$ cat src/rtl/bk_multiword_seq_pkg.sv
// Shared constants and helpers for the multi-word add/subtract sequencer.
package bk_pkg;

    localparam int unsigned BK_W = 16;

    localparam logic [1:0] StIdle = 2'd0;
    localparam logic [1:0] StRun  = 2'd1;
    localparam logic [1:0] StDone = 2'd2;

    // Word index width; clamped to 1 so the index register is never zero-width.
    function automatic int unsigned idx_w(input int unsigned words);
        return (words < 2) ? 1 : $clog2(words);
    endfunction

endpackage

$ cat src/rtl/bk_multiword_seq_if.sv
// Request/response bus of bk_multiword_seq. req_sub exists only when BK_SUB_EN is defined.
interface bk_multiword_seq_if #(
    parameter int unsigned WORDS = 4
);
    logic                  req_valid;
    logic                  req_ready;
    logic [16*WORDS-1:0]   req_a;
    logic [16*WORDS-1:0]   req_b;
    logic                  req_cin;
`ifdef BK_SUB_EN
    logic                  req_sub;
`endif
    logic                  rsp_valid;
    logic                  rsp_ready;
    logic [16*WORDS-1:0]   rsp_sum;
    logic                  rsp_cout;
    logic                  busy;

    modport slave (
`ifdef BK_SUB_EN
        input  req_sub,
`endif
        input  req_valid, req_a, req_b, req_cin, rsp_ready,
        output req_ready, rsp_valid, rsp_sum, rsp_cout, busy
    );

    modport master (
`ifdef BK_SUB_EN
        output req_sub,
`endif
        output req_valid, req_a, req_b, req_cin, rsp_ready,
        input  req_ready, rsp_valid, rsp_sum, rsp_cout, busy
    );
endinterface

$ cat src/rtl/bk_multiword_seq_adder.sv
// 16-bit Brent-Kung prefix adder with carry-in and carry-out.
module Brentkung_adder (
    input  logic [15:0] X,
    input  logic [15:0] Y,
    input  logic        Cin,
    output logic        Cout,
    output logic [15:0] SUM
);
    logic [15:0] w_p;
    logic [15:0] w_gg;
    logic [15:0] w_pp;

    always_comb begin
        w_p  = X ^ Y;
        w_gg = X & Y;
        w_pp = w_p;
        // Fold Cin into bit 0 so every prefix G[i] is the carry out of bit i.
        w_gg[0] = w_gg[0] | (w_p[0] & Cin);
        for (int d = 1; d < 16; d = d * 2) begin
            for (int i = 2 * d - 1; i < 16; i = i + 2 * d) begin
                w_gg[i] = w_gg[i] | (w_pp[i] & w_gg[i-d]);
                w_pp[i] = w_pp[i] & w_pp[i-d];
            end
        end
        for (int d = 4; d >= 1; d = d / 2) begin
            for (int i = 3 * d - 1; i < 16; i = i + 2 * d) begin
                w_gg[i] = w_gg[i] | (w_pp[i] & w_gg[i-d]);
                w_pp[i] = w_pp[i] & w_pp[i-d];
            end
        end
        SUM[0] = w_p[0] ^ Cin;
        for (int i = 1; i < 16; i++) begin
            SUM[i] = w_p[i] ^ w_gg[i-1];
        end
        Cout = w_gg[15];
    end
endmodule

$ cat src/rtl/bk_multiword_seq.sv
// Sequences a WORDS x 16-bit add (or subtract with BK_SUB_EN) through one Brent-Kung adder,
// LSW first, chaining the carry between words.
module bk_multiword_seq
    import bk_pkg::*;
#(
    parameter int unsigned WORDS = 4
) (
    input logic               clk,
    input logic               rst_n,
    bk_multiword_seq_if.slave bus
);
    localparam int unsigned IdxW = idx_w(WORDS);
    localparam int unsigned OpW  = BK_W * WORDS;

    logic [1:0]      r_state;
    logic [IdxW-1:0] r_idx;
    logic            r_carry;
    logic [OpW-1:0]  r_a;
    logic [OpW-1:0]  r_b;
    logic [OpW-1:0]  r_sum;
    logic            r_cout;
`ifdef BK_SUB_EN
    logic            r_sub;
`endif

    logic [BK_W-1:0] w_x;
    logic [BK_W-1:0] w_y;
    logic [BK_W-1:0] w_sum;
    logic            w_cout;
    logic            w_last;
    logic            w_init_carry;

    always_comb begin
        w_x    = r_a[r_idx*BK_W +: BK_W];
        w_y    = r_b[r_idx*BK_W +: BK_W];
        w_last = (r_idx == IdxW'(WORDS - 1));
`ifdef BK_SUB_EN
        if (r_sub) w_y = ~w_y;
        w_init_carry = bus.req_sub ? 1'b1 : bus.req_cin;
`else
        w_init_carry = bus.req_cin;
`endif
    end

    Brentkung_adder u_adder (
        .X    (w_x),
        .Y    (w_y),
        .Cin  (r_carry),
        .Cout (w_cout),
        .SUM  (w_sum)
    );

    always_ff @(posedge clk or negedge rst_n) begin
        if (!rst_n) begin
            r_state <= StIdle;
            r_idx   <= '0;
            r_carry <= 1'b0;
            r_a     <= '0;
            r_b     <= '0;
            r_sum   <= '0;
            r_cout  <= 1'b0;
`ifdef BK_SUB_EN
            r_sub   <= 1'b0;
`endif
        end else begin
            unique case (r_state)
                StIdle: begin
                    if (bus.req_valid) begin
                        r_a     <= bus.req_a;
                        r_b     <= bus.req_b;
                        r_idx   <= '0;
                        r_carry <= w_init_carry;
`ifdef BK_SUB_EN
                        r_sub   <= bus.req_sub;
`endif
                        r_state <= StRun;
                    end
                end
                StRun: begin
                    r_sum[r_idx*BK_W +: BK_W] <= w_sum;
                    r_carry <= w_cout;
                    if (w_last) begin
                        r_cout  <= w_cout;
                        r_idx   <= '0;
                        r_state <= StDone;
                    end else begin
                        r_idx <= r_idx + IdxW'(1);
                    end
                end
                StDone: begin
                    if (bus.rsp_ready) r_state <= StIdle;
                end
                default: r_state <= StIdle;
            endcase
        end
    end

    assign bus.req_ready = (r_state == StIdle);
    assign bus.rsp_valid = (r_state == StDone);
    assign bus.busy      = (r_state != StIdle);
    assign bus.rsp_sum   = r_sum;
    assign bus.rsp_cout  = r_cout;
endmodule

$ cat src/flat_wrapper.sv
// flat-port wrapper written by rule: the top's interface ports become plain ports
module bk_multiword_seq_flat import bk_pkg::*;
#(
    parameter int unsigned WORDS = 4
)
  (clk, rst_n, bus_req_valid, bus_req_a, bus_req_b, bus_req_cin, bus_rsp_ready, bus_req_ready, bus_rsp_valid, bus_rsp_sum, bus_rsp_cout, bus_busy);
  bk_multiword_seq_if #(.WORDS(WORDS)) bus_i ();
  input logic clk;
  input logic rst_n;
  input wire logic [$bits(bus_i.req_valid)-1:0] bus_req_valid;
  input wire logic [$bits(bus_i.req_a)-1:0] bus_req_a;
  input wire logic [$bits(bus_i.req_b)-1:0] bus_req_b;
  input wire logic [$bits(bus_i.req_cin)-1:0] bus_req_cin;
  input wire logic [$bits(bus_i.rsp_ready)-1:0] bus_rsp_ready;
  output wire logic [$bits(bus_i.req_ready)-1:0] bus_req_ready;
  output wire logic [$bits(bus_i.rsp_valid)-1:0] bus_rsp_valid;
  output wire logic [$bits(bus_i.rsp_sum)-1:0] bus_rsp_sum;
  output wire logic [$bits(bus_i.rsp_cout)-1:0] bus_rsp_cout;
  output wire logic [$bits(bus_i.busy)-1:0] bus_busy;
  assign bus_i.req_valid = bus_req_valid;
  assign bus_i.req_a = bus_req_a;
  assign bus_i.req_b = bus_req_b;
  assign bus_i.req_cin = bus_req_cin;
  assign bus_i.rsp_ready = bus_rsp_ready;
  assign bus_req_ready = bus_i.req_ready;
  assign bus_rsp_valid = bus_i.rsp_valid;
  assign bus_rsp_sum = bus_i.rsp_sum;
  assign bus_rsp_cout = bus_i.rsp_cout;
  assign bus_busy = bus_i.busy;
  bk_multiword_seq #(.WORDS(WORDS)) u_core (.clk(clk), .rst_n(rst_n), .bus(bus_i));
endmodule
$ cat config.mk
export PLATFORM = asap7
export DESIGN_NAME = bk_multiword_seq_flat
export DESIGN_NICKNAME = d
export VERILOG_FILES = /design/src/rtl/bk_multiword_seq_pkg.sv /design/src/rtl/bk_multiword_seq_if.sv /design/src/rtl/bk_multiword_seq_adder.sv /design/src/rtl/bk_multiword_seq.sv /design/src/flat_wrapper.sv
export SDC_FILE = /design/constraint.sdc
export NUM_CORES = 1
export LEC_CHECK = 0
export BUFFER_PORTS_ARGS = -buffer_cell BUFx2_ASAP7_75t_R
export CORE_UTILIZATION = 40
export CORNER = TC
export DETAILED_ROUTE_END_ITERATION = 12
export HOLD_SLACK_MARGIN = 10.0
export SLEW_MARGIN = 20
export SYNTH_ARGS = -nofsm -noshare
export SYNTH_HDL_FRONTEND = slang
export SYNTH_SLANG_ARGS = --single-unit
$ cat constraint.sdc
# times in ps, capacitances in fF
create_clock -name clk -period 1776 [get_ports clk]
set_clock_uncertainty 20 [all_clocks]
set_input_delay 355.2 -clock clk [delete_from_list [all_inputs] [get_ports clk]]
set_output_delay 355.2 -clock clk [all_outputs]
set_load 10 [all_outputs]
# After elaboration in Yosys (flattened, before gate mapping)
# Index checks and enable logic that the tools add are counted.
[totals]
word_cells = 119
ff_bits = 198
input_bits = 133
out_inout_bits = 68
[op_classes]
n_addsub = 2
n_mux = 10
n_eq_ne = 6
n_reduce_logical = 7
n_bitwise = 83
shifts = 4
[ops]
columns = ["cell", "n"]
rows = [
  ["64-bit by 7-bit variable part select with 16-bit output", 2],
  ["64-bit bitwise mux", 1],
  ["16-bit by 34-bit variable shift with 64-bit output (first input constant)", 1],
  ["16-bit by 34-bit variable part select with 64-bit output", 1],
  ["1-bit AND", 38],
  ["6-bit negator with 34-bit output", 1],
  ["1-bit OR", 27],
  ["16-bit AND", 1],
  ["1-bit bitwise XOR", 16],
  ["16-bit bitwise XOR", 1],
  ["2-bit 2-to-1 mux", 5],
  ["2-bit one-hot mux with 3 select lines", 1],
  ["2-bit AND reduction", 3],
  ["2-bit equality test (second input constant)", 2],
  ["2-bit != test (second input constant)", 2],
  ["2-bit one-hot mux with 2 select lines", 1],
  ["2-bit nonzero test", 2],
  ["3-bit AND reduction", 1],
  ["2-bit by 1-bit adder with 2-bit output (second input constant)", 1],
  ["2-bit by 1-bit equality test with 1-bit output (second input constant)", 1],
  ["2-bit zero test", 1],
  ["2-bit by 1-bit != test with 1-bit output (second input constant)", 1],
  ["1-bit one-hot mux with 2 select lines", 1],
  ["1-bit 2-to-1 mux", 1],
]

# Logic depth before layout (Yosys ltp)
# Gate-level depths: netlist of run 1.
[depth]
ltp_word = 19
ltp_mapped = 20
mapped_depth_nobuf = 14

# Cells and area by module
# From an unflattened synthesis of run 1, not the netlist that was laid out.
[hier_totals]
hier_cells = 1032
hier_area_um2 = 151.311
[by_module_without_submodules]
columns = ["module", "area_each_um2", "cells_per_inst", "instances"]
rows = [
  ["bk_multiword_seq", 141.295, 945, 1],
  ["Brentkung_adder", 10.016, 87, 1],
]

# Least setup slack after synthesis of run 1
# No wires, ideal clock.
[synth_path]
path_kind = "register to register"
start = "reg u_core.r_idx[1]"
end = "reg u_core.r_sum[12] (netlist: u_core.bus.rsp_sum[12])"
n_path_buf = 7
path_stages_with_launch = 20
arrival_ps = 615.1
path_slack_ps = 1120.8
period_less_slack_ps = 655.2
required_ps = 1736.0
cell_sequence = "DFFASRHQNx1 BUFx12f BUFx12f BUFx12f BUFx3 BUFx3 BUFx2 AND2x2 AO21x1 OA21x2 FAx1 FAx1 OA221x2 OA31x2 OA21x2 BUFx6f OA21x2 OA21x2 FAx1 AO21x1"
[synth_via]
elab_chain_len = 19
[synth_rtl]
columns = ["item", "line_no", "source"]
rows = [
  ["start: declaration", "bk_multiword_seq.sv:16", "logic [IdxW-1:0] r_idx;"],
  ["start signal: assignment", "bk_multiword_seq.sv:87", "r_idx <= r_idx + IdxW'(1);"],
  ["64-bit by 7-bit variable part select with 16-bit output (on tied branches)", "bk_multiword_seq.sv:34, bk_multiword_seq.sv:35", ""],
  ["16-bit bitwise XOR", "bk_multiword_seq_adder.sv:14", "w_p = X ^ Y;"],
  ["1-bit AND", "bk_multiword_seq_adder.sv:18", "w_gg[0] = w_gg[0] | (w_p[0] & Cin);"],
  ["1-bit OR", "bk_multiword_seq_adder.sv:18", ""],
  ["1-bit AND", "bk_multiword_seq_adder.sv:21", "w_gg[i] = w_gg[i] | (w_pp[i] & w_gg[i-d]);"],
  ["1-bit OR", "bk_multiword_seq_adder.sv:21", ""],
  ["1-bit AND", "bk_multiword_seq_adder.sv:21", ""],
  ["1-bit OR", "bk_multiword_seq_adder.sv:21", ""],
  ["[3 not listed]", "n/a", ""],
  ["1-bit OR", "bk_multiword_seq_adder.sv:27", "w_gg[i] = w_gg[i] | (w_pp[i] & w_gg[i-d]);"],
  ["1-bit AND", "bk_multiword_seq_adder.sv:27", ""],
  ["1-bit OR", "bk_multiword_seq_adder.sv:27", ""],
  ["1-bit AND", "bk_multiword_seq_adder.sv:27", ""],
  ["1-bit OR", "bk_multiword_seq_adder.sv:27", ""],
  ["1-bit bitwise XOR", "bk_multiword_seq_adder.sv:33", "SUM[i] = w_p[i] ^ w_gg[i-1];"],
  ["16-bit by 34-bit variable part select with 64-bit output", "bk_multiword_seq.sv:80", "r_sum[r_idx*BK_W +: BK_W] <= w_sum;"],
  ["64-bit bitwise mux *", "bk_multiword_seq.sv:80", ""],
  ["end signal: indexed assignment", "bk_multiword_seq.sv:80", ""],
  ["end: declaration", "bk_multiword_seq.sv:20", "logic [OpW-1:0] r_sum;"],
]
# Every way passes the cells marked *; elsewhere a longest branch is shown, timed or not.
# A chain may end at the register's enable or synchronous reset.

# Final worst setup path of run 1
[layout_path]
start = "reg u_core.r_idx[1]"
end = "reg u_core.r_sum[44] (netlist: u_core.bus.rsp_sum[44])"
# The elaborated chain is that of the path after synthesis.

==> metrics.txt, run 1 <==
# TYPE chip_impl_metric gauge
chip_impl_info{name="status",value="finished, final reports clean"} 1
chip_impl_info{name="synth.area.top_cells",value="DFFASRHQNx1_ASAP7_75t_R 50%, AO21x1_ASAP7_75t_R 12%, NOR2x1_ASAP7_75t_R 11%"} 1
chip_impl_metric{name="routedWlPerCell",unit="um"} 2.10
chip_impl_metric{name="grt_max_degree",unit=""} 189
chip_impl_metric{name="num_rows",unit=""} 71
chip_impl_metric{name="period_needed",unit="ps"} 770
chip_impl_info{name="timing_worst_setup_path_type",value="flop to flop"} 1
chip_impl_metric{name="place.gp.congestion",unit=""} 0.568
chip_impl_metric{name="place_hpwl",unit="um"} 2320
chip_impl_metric{name="synthArstFlopShare",unit="%"} 100
chip_impl_info{name="startpoint_type",value="flop"} 1
chip_impl_metric{name="cp.required",unit="ps"} 1835
chip_impl_metric{name="timing.fmax",unit="MHz"} 1300
chip_impl_metric{name="floorplan.initialDensity",unit="%"} 40.4
chip_impl_metric{name="power_frac_clock",unit="%"} 10.7
chip_impl_metric{name="max_cap_violations",unit=""} 0
chip_impl_metric{name="power.share.switching",unit="%"} 45.0
chip_impl_info{name="ys_dominant_reg_cell",value="DFFASRHQNx1_ASAP7_75t_R"} 1
chip_impl_metric{name="max_slew_violations",unit=""} 0
chip_impl_metric{name="cts.path.max_buffers",unit=""} 2
chip_impl_metric{name="cp_num_buf_inv",unit=""} 2
chip_impl_metric{name="floorplan.die_area",unit="um^2"} 454
chip_impl_metric{name="floorplan.die.height",unit="um"} 21.3
chip_impl_metric{name="first_global_vias",unit=""} 9337
chip_impl_metric{name="fill_cells",unit=""} 2025
chip_impl_metric{name="floorplan.die.width",unit="um"} 21.3
chip_impl_metric{name="dpl-instance-area",unit="um^2"} 171
chip_impl_metric{name="syn-instance-count",unit=""} 1023
chip_impl_metric{name="p_switching",unit="W"} 0.000431
chip_impl_metric{name="vias",unit=""} 9937
chip_impl_info{name="hold_class",value="flop to flop"} 1
chip_impl_metric{name="grt.overflow.total",unit=""} 0
chip_impl_metric{name="crit_path_max_fanout",unit=""} 114
chip_impl_metric{name="synth.top_cell.area_share",unit="%"} 50.4
chip_impl_metric{name="final_area",unit="um^2"} 178
chip_impl_metric{name="post_route_cells_drive_above_1_share",unit="%"} 28.5
chip_impl_metric{name="initial_drc_count",unit=""} 284
chip_impl_metric{name="post-route-period-util",unit="%"} 43.3
chip_impl_info{name="crit_path_end_kind",value="flop"} 1
chip_impl_metric{name="design.core.area",unit="um^2"} 369
chip_impl_metric{name="numClockSinks",unit=""} 198
chip_impl_metric{name="cpPeakStageDelay",unit="ps"} 90
chip_impl_metric{name="grt_pass1_wl",unit="um"} 4990
chip_impl_metric{name="cts_inserted_buffers",unit=""} 17
chip_impl_metric{name="gr-usage-all-layers",unit="%"} 8.71
chip_impl_metric{name="final_standard_cell_utilization_of_the_core",unit="%"} 48.2
chip_impl_info{name="critical_path_s_top_delay_family",value="compound AO/OA/AOI/OAI gates"} 1
chip_impl_metric{name="design.final.nets",unit=""} 1528
chip_impl_metric{name="netlist_area",unit="um^2"} 149
chip_impl_metric{name="final_antenna_net_count",unit=""} 0
chip_impl_metric{name="cts_post_setup_buffers_inserted",unit=""} 0
chip_impl_metric{name="antenna_cells",unit=""} 0
chip_impl_metric{name="max-vdd-ir-drop",unit="V"} 0.00177
chip_impl_metric{name="htree_levels",unit=""} 4
chip_impl_metric{name="timing.critical_path.arrival",unit="ps"} 829
chip_impl_metric{name="drt-vias-per-instance",unit=""} 6.45
chip_impl_metric{name="clock_latency",unit="ps"} 89
chip_impl_info{name="synth.top_cells.by_count",value="208 x AO21x1_ASAP7_75t_R, 198 x DFFASRHQNx1_ASAP7_75t_R, 195 x NOR2x1_ASAP7_75t_R"} 1
chip_impl_metric{name="power_frac_comb",unit="%"} 61.0
chip_impl_metric{name="seq_area_frac_synth",unit="%"} 50.4
chip_impl_metric{name="finalWirelength",unit="um"} 3240
chip_impl_metric{name="seq_power_share",unit="%"} 28.3
chip_impl_info{name="setup_repair_after_global_routing_missed_its_margin",value="false"} 1
chip_impl_metric{name="post_synth_num_cell_types",unit=""} 33
chip_impl_metric{name="timing.slew.headroom",unit="%"} 10.4
chip_impl_metric{name="power.leakage",unit="nW"} 109
chip_impl_metric{name="powerDensity",unit="nW/um^2"} 5390
chip_impl_metric{name="synth_seq_cells",unit=""} 198
chip_impl_metric{name="timing.setup.tns",unit="ps"} 0
chip_impl_metric{name="final-setup-viol-count",unit=""} 0
chip_impl_info{name="clock_tree_from_tritoncts",value="built"} 1
chip_impl_metric{name="clk_pin_slew_worst_paths",unit="ps"} 18
chip_impl_metric{name="drc",unit=""} 0
chip_impl_metric{name="multiInputGateArea",unit="um^2"} 62.8
chip_impl_metric{name="sequential_cell_area",unit="um^2"} 75.1
chip_impl_metric{name="yosys_warnings",unit=""} 1
chip_impl_metric{name="post_cts_resized",unit=""} 0
chip_impl_metric{name="intPower",unit="W"} 0.000527
chip_impl_metric{name="area_growth_syn_to_layout",unit="%"} 19.3
chip_impl_metric{name="finalHoldViolations",unit=""} 0
chip_impl_metric{name="cts_hold_buffers",unit=""} 0
chip_impl_info{name="timing.critical_path.cells",value="BUFx6f > INVx3 > AO21x1 > OR2x2 > OA21x2 > FAx1 > FAx1 > OA221x2 > OA31x2 > OA21x2 > OA21x2 > OA21x2 > FAx1 > AO21x1"} 1
chip_impl_info{name="timing.critical_path.slowest_stage_cell",value="INVx3_ASAP7_75t_R"} 1
chip_impl_info{name="crit_path_frequent_cell",value="OA21x2_ASAP7_75t_R"} 1
chip_impl_info{name="cts-root-buf",value="BUFx4_ASAP7_75t_R"} 1
chip_impl_metric{name="io_buffers",unit=""} 200
chip_impl_info{name="post-synth-top-count-cell",value="AO21x1_ASAP7_75t_R"} 1
chip_impl_metric{name="slew_at_the_pin_with_the_worst_max_slew_slack",unit="ps"} 287
chip_impl_metric{name="boundaryPins",unit=""} 201
chip_impl_metric{name="synthesis.area_per_instance",unit="um^2"} 0.146
chip_impl_metric{name="first_pass_iters",unit=""} 4
chip_impl_info{name="synth_top_area_cell",value="DFFASRHQNx1_ASAP7_75t_R"} 1
state kept, by name, indices dropped and copies added (netlist names):
register / cells
u_core.bus.rsp_sum: 64
u_core.r_a: 64
u_core.r_b: 64
u_core.r_idx: 2
u_core.r_state: 2
u_core.bus.rsp_cout: 1
u_core.r_carry: 1
logic make-up (layout without fill, tap and decap cells):
group / after synthesis / count (layout) / share of synthesized area [%]
xor+xnor: 17 / 17 / 1.84
other cells: 1 / 198 / 0.0294
buf+inv: 181 / 360 / 7.44
simple gates: 317 / 317 / 18.7
compound gates: 295 / 295 / 19.9
flops: 198 / 198 / 50.4
fa+ha+maj: 14 / 14 / 1.67
layer usage:
layer  up-vias  GRT usage (%)  wire, um
M6           0              0         0
M7           -              0         0
M2        5529           20.8      1310
M1        3788              -         -
M5           0           2.45       104
M3         511           17.0      1540
M4         109           2.58       277
power groups by stage:
stage	logic [W]	clock network [W]	registers [W]
after global placement	0.000580	0	0.000275
after floorplan	0.000512	0	0.000269
after global routing	0.000613	0.000108	0.000275
final	0.000584	0.000103	0.000271
after detailed placement	0.000584	0	0.000274
after CTS	0.000585	0.000104	0.000272
placed cells by master (no fill, tap or decap), types with 2 or more instances in the layout:
cell,netlist,layout
MAJx2_ASAP7_75t_R,5,5
OA211x2_ASAP7_75t_R,48,48
TIEHIx1_ASAP7_75t_R,1,198
AO211x2_ASAP7_75t_R,8,8
FAx1_ASAP7_75t_R,9,9
OAI22x1_ASAP7_75t_R,2,2
AOI211x1_ASAP7_75t_R,4,4
BUFx24_ASAP7_75t_R,0,2
NAND2x1_ASAP7_75t_R,51,51
AO21x1_ASAP7_75t_R,208,208
BUFx8_ASAP7_75t_R,0,2
BUFx10_ASAP7_75t_R,0,20
INVx4_ASAP7_75t_R,0,2
AND2x2_ASAP7_75t_R,38,38
BUFx2_ASAP7_75t_R,49,201
AND3x1_ASAP7_75t_R,7,7
DFFASRHQNx1_ASAP7_75t_R,198,198
OR2x2_ASAP7_75t_R,20,20
OA21x2_ASAP7_75t_R,14,14
INVx1_ASAP7_75t_R,116,115
NOR2x1_ASAP7_75t_R,195,195
OAI21x1_ASAP7_75t_R,6,6
BUFx3_ASAP7_75t_R,6,7
XNOR2x2_ASAP7_75t_R,16,16
NOR2x2_ASAP7_75t_R,2,2
AO22x1_ASAP7_75t_R,2,2
OR3x1_ASAP7_75t_R,2,2
INVx3_ASAP7_75t_R,1,4
final cells by class:
class	count	area share, %
multi-input cells	643	35.3
flip-flops and latches	198	42.3
tie cells	198	4.88
clock buffers	24	2.52
clock inverters	8	0.525
well taps	142	2.33
inverters	117	2.91
repair buffers	211	9.27
tightest hold or removal path, stage by stage, from the launching register on:
cell and delay (ps):
DFFASRHQNx1_ASAP7_75t_R 53, INVx1_ASAP7_75t_R 11, OA21x2_ASAP7_75t_R 23
metrics by stage:
stage,setup slack (ps),std cells,total power [W],hold WS (ps)
global placement,1055,1507,0.000854,52.2
detailed placement,1047,1507,0.000858,52.9
finish,1006,1541,0.000958,52.2
floorplan,1121,1220,0.000781,53.3
CTS,1075,1539,0.000960,52.7
global route,1011,1541,0.000996,55.0
worst paths after layout:
check | from | endpoint | slack (ps) | cells after the start
hold reg to reg | u_core.bus.rsp_sum[17]$_DFFE_PN0P_ | u_core.bus.rsp_sum[17]$_DFFE_PN0P_ | 52 | 2
setup / recovery | u_core.r_idx[1]$_DFFE_PN0P_ | u_core.bus.rsp_sum[44]$_DFFE_PN0P_ | 1006 | 14
setup reg to reg | u_core.r_idx[1]$_DFFE_PN0P_ | u_core.bus.rsp_sum[44]$_DFFE_PN0P_ | 1006 | 14
max in group asynchronous | rst_n | u_core.r_b[7]$_DFFE_PN0P_ | 1275 | 2
min in group asynchronous | rst_n | u_core.bus.rsp_sum[4]$_DFFE_PN0P_ | 257 | 1
hold / removal | u_core.bus.rsp_sum[17]$_DFFE_PN0P_ | u_core.bus.rsp_sum[17]$_DFFE_PN0P_ | 52 | 2
(Power assumes the default switching activity.)
==> run 2: changes to the inputs <==
--- a/config.mk
+++ b/config.mk
@@ -5,6 +5,7 @@
 export SDC_FILE = /design/constraint.sdc
 export NUM_CORES = 1
 export LEC_CHECK = 0
+export ABC_AREA = 1
 export BUFFER_PORTS_ARGS = -buffer_cell BUFx2_ASAP7_75t_R
 export CORE_UTILIZATION = 40
 export CORNER = TC
==> constraint.sdc (replaced) <==
# times in ps, capacitances in fF
create_clock -name clk -period 620 [get_ports clk]
set_clock_uncertainty 20 [all_clocks]
set_input_delay 124 -clock clk [delete_from_list [all_inputs] [get_ports clk]]
set_output_delay 124 -clock clk [all_outputs]
set_load 10 [all_outputs]
==> run 2 against run 1 <==
Synthesized cell count grew 2.3%. Setup slack lost 980 ps. Power grew to 2.9 times the previous value. Clock power grew to 3.0 times the previous value. Sequential share of layout area shrank 0.47 points. Fmax grew 31%. Register-to-register slack lost 980 ps. Die area is essentially flat. Hold slack lost 29 ps. Largest cell class unchanged. Cell area grew 1.1%. Clock-buffer cell count grew 1. Final cell count grew 3.0%. Highest routed layer unchanged.
==> metrics.txt, run 2 <==
# TYPE chip_impl_metric gauge
chip_impl_info{name="status",value="finished, final reports clean"} 1
chip_impl_metric{name="routedWlPerCell",unit="um"} 2.17
chip_impl_metric{name="first_pass_iters",unit=""} 3
chip_impl_metric{name="power_frac_comb",unit="%"} 61.2
chip_impl_metric{name="place.detailed.instances",unit=""} 1547
chip_impl_metric{name="design.core.area",unit="um^2"} 369
chip_impl_metric{name="timing.fmax",unit="MHz"} 1700
chip_impl_metric{name="cp.required",unit="ps"} 668
chip_impl_info{name="ys_dominant_reg_cell",value="DFFASRHQNx1_ASAP7_75t_R"} 1
chip_impl_info{name="timing_worst_setup_path_type",value="flop to flop"} 1
chip_impl_info{name="crit_path_end_kind",value="flop"} 1
chip_impl_metric{name="finalWirelength",unit="um"} 3450
chip_impl_info{name="post-synth-top-count-cell",value="NOR2x1_ASAP7_75t_R"} 1
chip_impl_metric{name="post_cts_resized",unit=""} 0
chip_impl_info{name="synth.top_cells.by_count",value="221 x NOR2x1_ASAP7_75t_R, 198 x DFFASRHQNx1_ASAP7_75t_R, 178 x AO21x1_ASAP7_75t_R"} 1
chip_impl_metric{name="grt.overflow.total",unit=""} 0
chip_impl_info{name="crit-reg2reg-launch",value="u_core.r_idx[1]$_DFFE_PN0P_"} 1
chip_impl_metric{name="crit_path_max_fanout",unit=""} 7
chip_impl_metric{name="power_frac_clock",unit="%"} 11.0
chip_impl_metric{name="yosys_warnings",unit=""} 1
chip_impl_metric{name="max-vdd-ir-drop",unit="V"} 0.00504
chip_impl_metric{name="initial_drc_count",unit=""} 217
chip_impl_metric{name="worstRegToRegCells",unit=""} 18
chip_impl_metric{name="synth_seq_cells",unit=""} 198
chip_impl_metric{name="final_antenna_net_count",unit=""} 0
chip_impl_metric{name="final_standard_cell_utilization_of_the_core",unit="%"} 48.7
chip_impl_metric{name="intPower",unit="W"} 0.00148
chip_impl_info{name="setup_repair_after_global_routing_missed_its_margin",value="false"} 1
chip_impl_metric{name="seq_area_frac_synth",unit="%"} 50.4
chip_impl_metric{name="power.leakage",unit="nW"} 111
chip_impl_metric{name="seq_power_share",unit="%"} 27.7
chip_impl_info{name="synth.area.top_cells",value="DFFASRHQNx1_ASAP7_75t_R 50%, NOR2x1_ASAP7_75t_R 13%, AO21x1_ASAP7_75t_R 10%"} 1
chip_impl_info{name="startpoint_type",value="flop"} 1
chip_impl_metric{name="first_global_vias",unit=""} 9484
chip_impl_metric{name="timing.critical_path.arrival",unit="ps"} 637
chip_impl_metric{name="post-route-period-util",unit="%"} 95.0
chip_impl_metric{name="vias",unit=""} 10200
chip_impl_metric{name="max_slew_violations",unit=""} 0
chip_impl_info{name="layout.cells.most_common",value="NOR2x1_ASAP7_75t_R"} 1
chip_impl_metric{name="place_hpwl",unit="um"} 2600
chip_impl_metric{name="syn-instance-count",unit=""} 1047
chip_impl_metric{name="timing.setup.tns",unit="ps"} 0
chip_impl_info{name="r2r-end",value="u_core.bus.rsp_sum[14]$_DFFE_PN0P_"} 1
chip_impl_metric{name="floorplan.initialDensity",unit="%"} 40.4
chip_impl_metric{name="grt_max_degree",unit=""} 93
chip_impl_metric{name="place.gp.congestion",unit=""} 0.588
chip_impl_metric{name="timing.slew.headroom",unit="%"} 41.1
chip_impl_metric{name="num_rows",unit=""} 71
chip_impl_metric{name="clk_pin_slew_worst_paths",unit="ps"} 17
chip_impl_info{name="layout.cells.most_common_list",value="221 x NOR2x1_ASAP7_75t_R, 199 x BUFx2_ASAP7_75t_R, 198 x DFFASRHQNx1_ASAP7_75t_R, 198 x TIEHIx1_ASAP7_75t_R, 178 x AO21x1_ASAP7_75t_R"} 1
chip_impl_info{name="clock_tree_from_tritoncts",value="built"} 1
chip_impl_metric{name="post_route_cells_drive_above_1_share",unit="%"} 22.9
chip_impl_metric{name="design.final.nets",unit=""} 1574
chip_impl_info{name="hold_class",value="input pin to asynchronous set/reset pin"} 1
chip_impl_metric{name="numClockSinks",unit=""} 198
chip_impl_metric{name="drt-vias-per-instance",unit=""} 6.40
chip_impl_metric{name="regToRegSetupSlack",unit="ps"} 31
chip_impl_metric{name="gr-usage-all-layers",unit="%"} 9.37
chip_impl_metric{name="period_needed",unit="ps"} 589
chip_impl_metric{name="floorplan.die.width",unit="um"} 21.3
chip_impl_metric{name="synth.top_cell.area_share",unit="%"} 50.4
chip_impl_metric{name="io_buffers",unit=""} 200
chip_impl_metric{name="synthArstFlopShare",unit="%"} 100
chip_impl_metric{name="drc",unit=""} 0
chip_impl_info{name="synth_top_area_cell",value="DFFASRHQNx1_ASAP7_75t_R"} 1
chip_impl_metric{name="floorplan.die.height",unit="um"} 21.3
chip_impl_metric{name="synthesis.area_per_instance",unit="um^2"} 0.142
chip_impl_metric{name="max_cap_violations",unit=""} 0
chip_impl_metric{name="boundaryPins",unit=""} 201
chip_impl_metric{name="final-setup-viol-count",unit=""} 0
chip_impl_metric{name="powerDensity",unit="nW/um^2"} 15600
chip_impl_metric{name="slew_at_the_pin_with_the_worst_max_slew_slack",unit="ps"} 188
chip_impl_metric{name="area_growth_syn_to_layout",unit="%"} 20.7
chip_impl_metric{name="post_synth_num_cell_types",unit=""} 37
chip_impl_metric{name="grt_pass1_wl",unit="um"} 5240
chip_impl_metric{name="cts.path.max_buffers",unit=""} 2
chip_impl_metric{name="netlist_area",unit="um^2"} 149
chip_impl_info{name="cts-root-buf",value="BUFx4_ASAP7_75t_R"} 1
chip_impl_metric{name="cts_hold_buffers",unit=""} 0
chip_impl_metric{name="fill_cells",unit=""} 2010
chip_impl_metric{name="final.hold.worst_slack",unit="ps"} 23.1
chip_impl_metric{name="htree_levels",unit=""} 4
chip_impl_metric{name="antenna_cells",unit=""} 0
chip_impl_metric{name="finish.cell_count_without_fillers",unit=""} 1587
chip_impl_metric{name="p_switching",unit="W"} 0.00133
chip_impl_metric{name="floorplan.die_area",unit="um^2"} 453
chip_impl_metric{name="finalHoldViolations",unit=""} 0
chip_impl_metric{name="power.share.switching",unit="%"} 47.5
chip_impl_metric{name="cts_inserted_buffers",unit=""} 17
chip_impl_metric{name="clock_latency",unit="ps"} 89
-- run 2: critical path, cell delays in order (launching register included) --
cell and delay [ps]:
DFFASRHQNx1_ASAP7_75t_R 92, AND2x4_ASAP7_75t_R 35, INVx1_ASAP7_75t_R 27, OA22x2_ASAP7_75t_R 33
OA211x2_ASAP7_75t_R 29, FAx1_ASAP7_75t_R 23, FAx1_ASAP7_75t_R 50, NAND3x1_ASAP7_75t_R 18
NAND2x1_ASAP7_75t_R 19, OAI21x1_ASAP7_75t_R 14, NAND2x1_ASAP7_75t_R 20, AOI21x1_ASAP7_75t_R 19
OAI21x1_ASAP7_75t_R 22, NAND2x1_ASAP7_75t_R 11, INVx1_ASAP7_75t_R 15, FAx1_ASAP7_75t_R 49
BUFx3_ASAP7_75t_R 28, AND3x1_ASAP7_75t_R 24, AO21x1_ASAP7_75t_R 17
-- run 2: cells by family (layout without fill, tap and decap cells) --
group	after synthesis	after routing	synth area share [%]
AO/OA/AOI/OAI	278	278	18.6
buffers and inverters	220	421	8.48
XOR/XNOR	17	17	1.85
flip-flops	198	198	50.4
AND/OR/NAND/NOR	322	322	19.2
other	1	198	0.0294
adder cells (fa/ha/maj)	11	11	1.41
-- run 2: power groups by stage --
stage	logic [W]	clock network (W)	registers, W
detailed placement	0.00170	0	0.000791
floorplan	0.00143	0	0.000767
finish	0.00172	0.000310	0.000779
global placement	0.00169	0	0.000793
global route	0.00180	0.000324	0.000790
CTS	0.00171	0.000314	0.000782
-- run 2: timing repair --
item                                    in CTS  in global routing
endpoints found under the setup margin       5                  8
pin swaps                                    0                  2
setup buffers                                2                  5
-- run 2: cell type report --
class                   instances  area, um^2  share of cell area (%)
clock buffers                  25        4.94                    2.75
repair buffers                228        17.9                    9.96
inverters                     161        7.22                    4.02
tie cells                     198        8.66                    4.82
clock inverters                 7       0.627                   0.349
well taps                     142        4.14                    2.30
multi-input cells             628        61.1                    34.0
flip-flops and latches        198        75.1                    41.8
-- run 2: metrics by stage --
stage	power [W]	setup slack [ps]	cell area [um^2]
floorplan	0.00220	0.0965	157
global placement	0.00249	-10.0	173
global route	0.00291	7.80	180
CTS	0.00281	0.118	179
detailed placement	0.00249	-19.2	173
finish	0.00281	31.0	180
-- run 2: worst max-delay path by stage --
stage,startpoint,endpoint,slack [ps],depth (start not counted)
floorplan,u_core.r_idx[1]$_DFFE_PN0P_,u_core.bus.rsp_sum[14]$_DFFE_PN0P_,0.1,19
global placement,u_core.r_idx[0]$_DFFE_PN0P_,u_core.bus.rsp_sum[14]$_DFFE_PN0P_,-10,17
detailed placement,u_core.r_idx[0]$_DFFE_PN0P_,u_core.bus.rsp_sum[14]$_DFFE_PN0P_,-19,17
CTS,u_core.r_idx[0]$_DFFE_PN0P_,u_core.bus.rsp_sum[14]$_DFFE_PN0P_,0.1,17
global route,u_core.r_idx[1]$_DFFE_PN0P_,u_core.bus.rsp_sum[14]$_DFFE_PN0P_,8,18
finish,u_core.r_idx[1]$_DFFE_PN0P_,u_core.bus.rsp_sum[14]$_DFFE_PN0P_,31,18
-- run 2: per-layer routing --
layer / vias to the layer above / routed length [um] / global-route usage [%]
M7: - / 0 / 0
M6: 0 / 0 / 0
M5: 0 / 151 / 3.18
M4: 123 / 268 / 2.61
M3: 542 / 1720 / 19.4
M2: 5673 / 1310 / 20.8
M1: 3822 / - / -
==> run 3: changes to the inputs <==
==> constraint.sdc (replaced) <==
# times in ps, capacitances in fF
create_clock -name clk -period 644 [get_ports clk]
set_clock_uncertainty 20 [all_clocks]
set_input_delay 128.8 -clock clk [delete_from_list [all_inputs] [get_ports clk]]
set_output_delay 128.8 -clock clk [all_outputs]
set_load 10 [all_outputs]
==> run 3 against run 2 <==
Cell area about the same. Final cell count decreased by 0.50%. Highest routed layer unchanged. Sequential cell count unchanged. Die area unchanged. Via count decreased by 0.20%. First-iteration DRC count decreased by 16%. Core utilization about the same. Hold slack improved by 0.55 ps. Sequential power decreased by 3.7%. Clock-buffer cell count decreased by 4. Sequential share of layout area about the same. Largest power group unchanged. Clock power decreased by 11%.
==> metrics.txt, run 3 (synthesis gave the netlist of run 2 again) <==
# TYPE chip_impl_metric gauge
chip_impl_metric{name="gr-usage-all-layers",unit="%"} 9.42
chip_impl_info{name="crit_path_end_kind",value="flop"} 1
chip_impl_metric{name="intPower",unit="W"} 0.00137
chip_impl_metric{name="post-route-period-util",unit="%"} 95.8
chip_impl_metric{name="final.hold.worst_slack",unit="ps"} 23.6
chip_impl_metric{name="crit_path_max_fanout",unit=""} 7
chip_impl_info{name="hold_class",value="input pin to asynchronous set/reset pin"} 1
chip_impl_metric{name="numClockSinks",unit=""} 198
chip_impl_metric{name="total_power",unit="W"} 0.00265
chip_impl_metric{name="area_growth_syn_to_layout",unit="%"} 20.6
chip_impl_info{name="r2r-end",value="u_core.bus.rsp_sum[14]$_DFFE_PN0P_"} 1
chip_impl_metric{name="grt.overflow.total",unit=""} 0
chip_impl_metric{name="fill_cells",unit=""} 2006
chip_impl_metric{name="finalWirelength",unit="um"} 3470
chip_impl_metric{name="first_pass_iters",unit=""} 3
chip_impl_metric{name="floorplan.initialDensity",unit="%"} 40.4
chip_impl_metric{name="clock_latency",unit="ps"} 89
chip_impl_metric{name="powerDensity",unit="nW/um^2"} 14800
chip_impl_metric{name="boundaryPins",unit=""} 201
chip_impl_metric{name="floorplan.die.height",unit="um"} 21.3
chip_impl_metric{name="cts.path.max_buffers",unit=""} 2
chip_impl_metric{name="final_antenna_net_count",unit=""} 0
chip_impl_info{name="setup_repair_after_global_routing_missed_its_margin",value="false"} 1
chip_impl_metric{name="final-setup-viol-count",unit=""} 0
chip_impl_metric{name="vias",unit=""} 10100
chip_impl_metric{name="place_hpwl",unit="um"} 2580
chip_impl_metric{name="floorplan.die.width",unit="um"} 21.3
chip_impl_metric{name="drc",unit=""} 0
chip_impl_info{name="crit-reg2reg-launch",value="u_core.r_idx[1]$_DFFE_PN0P_"} 1
chip_impl_metric{name="clk_pin_slew_worst_paths",unit="ps"} 18
chip_impl_metric{name="max_cap_violations",unit=""} 0
chip_impl_metric{name="timing.fmax",unit="MHz"} 1620
chip_impl_metric{name="cts_inserted_buffers",unit=""} 17
chip_impl_info{name="layout.cells.most_common_list",value="221 x NOR2x1_ASAP7_75t_R, 201 x BUFx2_ASAP7_75t_R, 198 x DFFASRHQNx1_ASAP7_75t_R, 198 x TIEHIx1_ASAP7_75t_R, 178 x AO21x1_ASAP7_75t_R"} 1
chip_impl_metric{name="cpPeakStageDelay",unit="ps"} 95
chip_impl_metric{name="cp.required",unit="ps"} 692
chip_impl_metric{name="period_needed",unit="ps"} 617
chip_impl_metric{name="design.final.nets",unit=""} 1566
chip_impl_metric{name="antenna_cells",unit=""} 0
chip_impl_metric{name="io_buffers",unit=""} 200
chip_impl_metric{name="floorplan.die_area",unit="um^2"} 453
chip_impl_metric{name="num_rows",unit=""} 71
chip_impl_info{name="cts-root-buf",value="BUFx4_ASAP7_75t_R"} 1
chip_impl_metric{name="regToRegSetupSlack",unit="ps"} 27
chip_impl_metric{name="slew_at_the_pin_with_the_worst_max_slew_slack",unit="ps"} 195
chip_impl_info{name="critical_path_s_top_delay_family",value="adder cells"} 1
chip_impl_metric{name="post_route_cells_drive_above_1_share",unit="%"} 22.4
chip_impl_metric{name="timing.critical_path.arrival",unit="ps"} 665
chip_impl_metric{name="timing.setup.tns",unit="ps"} 0
chip_impl_metric{name="htree_levels",unit=""} 4
chip_impl_metric{name="place.gp.congestion",unit=""} 0.566
chip_impl_metric{name="max_slew_violations",unit=""} 0
chip_impl_info{name="timing.critical_path.slowest_stage_cell",value="DFFASRHQNx1_ASAP7_75t_R"} 1
chip_impl_metric{name="power.share.switching",unit="%"} 48.1
chip_impl_metric{name="finalHoldViolations",unit=""} 0
chip_impl_info{name="timing.critical_path.cells",value="INVx2 > NOR2x1 > INVx1 > OA22x2 > OA211x2 > FAx1 > FAx1 > NAND3x1 > NAND2x1 > OAI21x1 > NAND2x1 > AOI21x1 > OAI21x1 > NAND2x1 > INVx1 > FAx1 > AND3x1 > AO21x1"} 1
chip_impl_metric{name="grt_max_degree",unit=""} 166
chip_impl_metric{name="grt_pass1_wl",unit="um"} 5290
chip_impl_info{name="timing_worst_setup_path_type",value="flop to flop"} 1
chip_impl_info{name="status",value="finished, final reports clean"} 1
chip_impl_metric{name="seq_power_share",unit="%"} 28.3
chip_impl_metric{name="power_frac_clock",unit="%"} 10.4
chip_impl_metric{name="routedWlPerCell",unit="um"} 2.20
chip_impl_metric{name="p_switching",unit="W"} 0.00127
chip_impl_metric{name="design.core.area",unit="um^2"} 369
chip_impl_metric{name="worstRegToRegCells",unit=""} 18
chip_impl_metric{name="power_frac_comb",unit="%"} 61.2
chip_impl_info{name="clock_tree_from_tritoncts",value="built"} 1
chip_impl_info{name="layout.cells.most_common",value="NOR2x1_ASAP7_75t_R"} 1
chip_impl_metric{name="drt-vias-per-instance",unit=""} 6.42
chip_impl_metric{name="power.leakage",unit="nW"} 111
chip_impl_metric{name="timing.slew.headroom",unit="%"} 39.1
chip_impl_metric{name="max-vdd-ir-drop",unit="V"} 0.00475
chip_impl_metric{name="first_global_vias",unit=""} 9405
chip_impl_metric{name="cts_hold_buffers",unit=""} 0
chip_impl_metric{name="cp_num_buf_inv",unit=""} 3
chip_impl_info{name="startpoint_type",value="flop"} 1
chip_impl_metric{name="initial_drc_count",unit=""} 183
## run 3: repair_timing
item                                   CTS  global route
setup buffers                            0             1
resized for setup                        0             0
endpoints found under the hold margin    0             0
setup endpoints to repair                0             4
## run 3: worst max path at each step
stage	from	end	slack [ps]	depth (start not counted)
after CTS	u_core.r_idx[0]$_DFFE_PN0P_	u_core.bus.rsp_sum[14]$_DFFE_PN0P_	19	18
after global routing	u_core.r_idx[1]$_DFFE_PN0P_	u_core.bus.rsp_sum[31]$_DFFE_PN0P_	3	19
after floorplan	u_core.r_idx[1]$_DFFE_PN0P_	u_core.bus.rsp_sum[14]$_DFFE_PN0P_	11	19
final	u_core.r_idx[1]$_DFFE_PN0P_	u_core.bus.rsp_sum[14]$_DFFE_PN0P_	27	18
after detailed placement	u_core.r_idx[0]$_DFFE_PN0P_	u_core.bus.rsp_sum[14]$_DFFE_PN0P_	20	18
after global placement	u_core.r_idx[0]$_DFFE_PN0P_	u_core.bus.rsp_sum[14]$_DFFE_PN0P_	30	18
## run 3: worst register-to-register path: stages, from the launching register on
cell and delay (ps):
DFFASRHQNx1_ASAP7_75t_R 95, INVx2_ASAP7_75t_R 19, NOR2x1_ASAP7_75t_R 16, INVx1_ASAP7_75t_R 29, OA22x2_ASAP7_75t_R 33, OA211x2_ASAP7_75t_R 37
FAx1_ASAP7_75t_R 29, FAx1_ASAP7_75t_R 50, NAND3x1_ASAP7_75t_R 36, NAND2x1_ASAP7_75t_R 14, OAI21x1_ASAP7_75t_R 17, NAND2x1_ASAP7_75t_R 16
AOI21x1_ASAP7_75t_R 20, OAI21x1_ASAP7_75t_R 18, NAND2x1_ASAP7_75t_R 14, INVx1_ASAP7_75t_R 13, FAx1_ASAP7_75t_R 72, AND3x1_ASAP7_75t_R 34
AO21x1_ASAP7_75t_R 17
## run 3: power by group through the flow
| stage | clock network [W] | registers, W | logic (W) |
|---|---|---|---|
| 6_report | 0.000277 | 0.000750 | 0.00162 |
| 4_1_cts | 0.000282 | 0.000754 | 0.00162 |
| 3_5_place_dp | 0 | 0.000762 | 0.00162 |
| 2_1_floorplan | 0 | 0.000738 | 0.00138 |
| 5_1_grt | 0.000291 | 0.000760 | 0.00170 |
| 3_3_place_gp | 0 | 0.000763 | 0.00160 |
## run 3: per-layer routing
| metal | share of wire [%] | GRT usage (%) | routed length (um) |
|---|---|---|---|
| M7 | 0 | 0 | 0 |
| M6 | 0 | 0 | 0 |
| M5 | 3.1 | 2.57 | 107 |
| M4 | 8.7 | 2.92 | 301 |
| M3 | 48 | 18.5 | 1660 |
| M2 | 40 | 22.4 | 1400 |
## run 3: area by class of cell
class,instances,area [um^2],share of cell area [%]
inverters,161,7.16,3.99
well taps,142,4.14,2.31
clock buffers,21,3.92,2.19
multi-input cells,628,61.1,34.1
repair buffers,220,18.1,10.1
tie cells,198,8.66,4.82
flip-flops and latches,198,75.1,41.8
clock inverters,11,1.31,0.731
## run 3: per-stage QoR
step	instances	utilization [%]	setup WS, ps	cell area (um^2)
floorplan	1244	-	11.4	157
global placement	1542	46.8	30.5	172
detailed placement	1542	46.8	20.1	172
CTS	1574	48.2	18.9	178
global route	1579	48.7	3.34	179
finish	1579	48.7	26.9	179
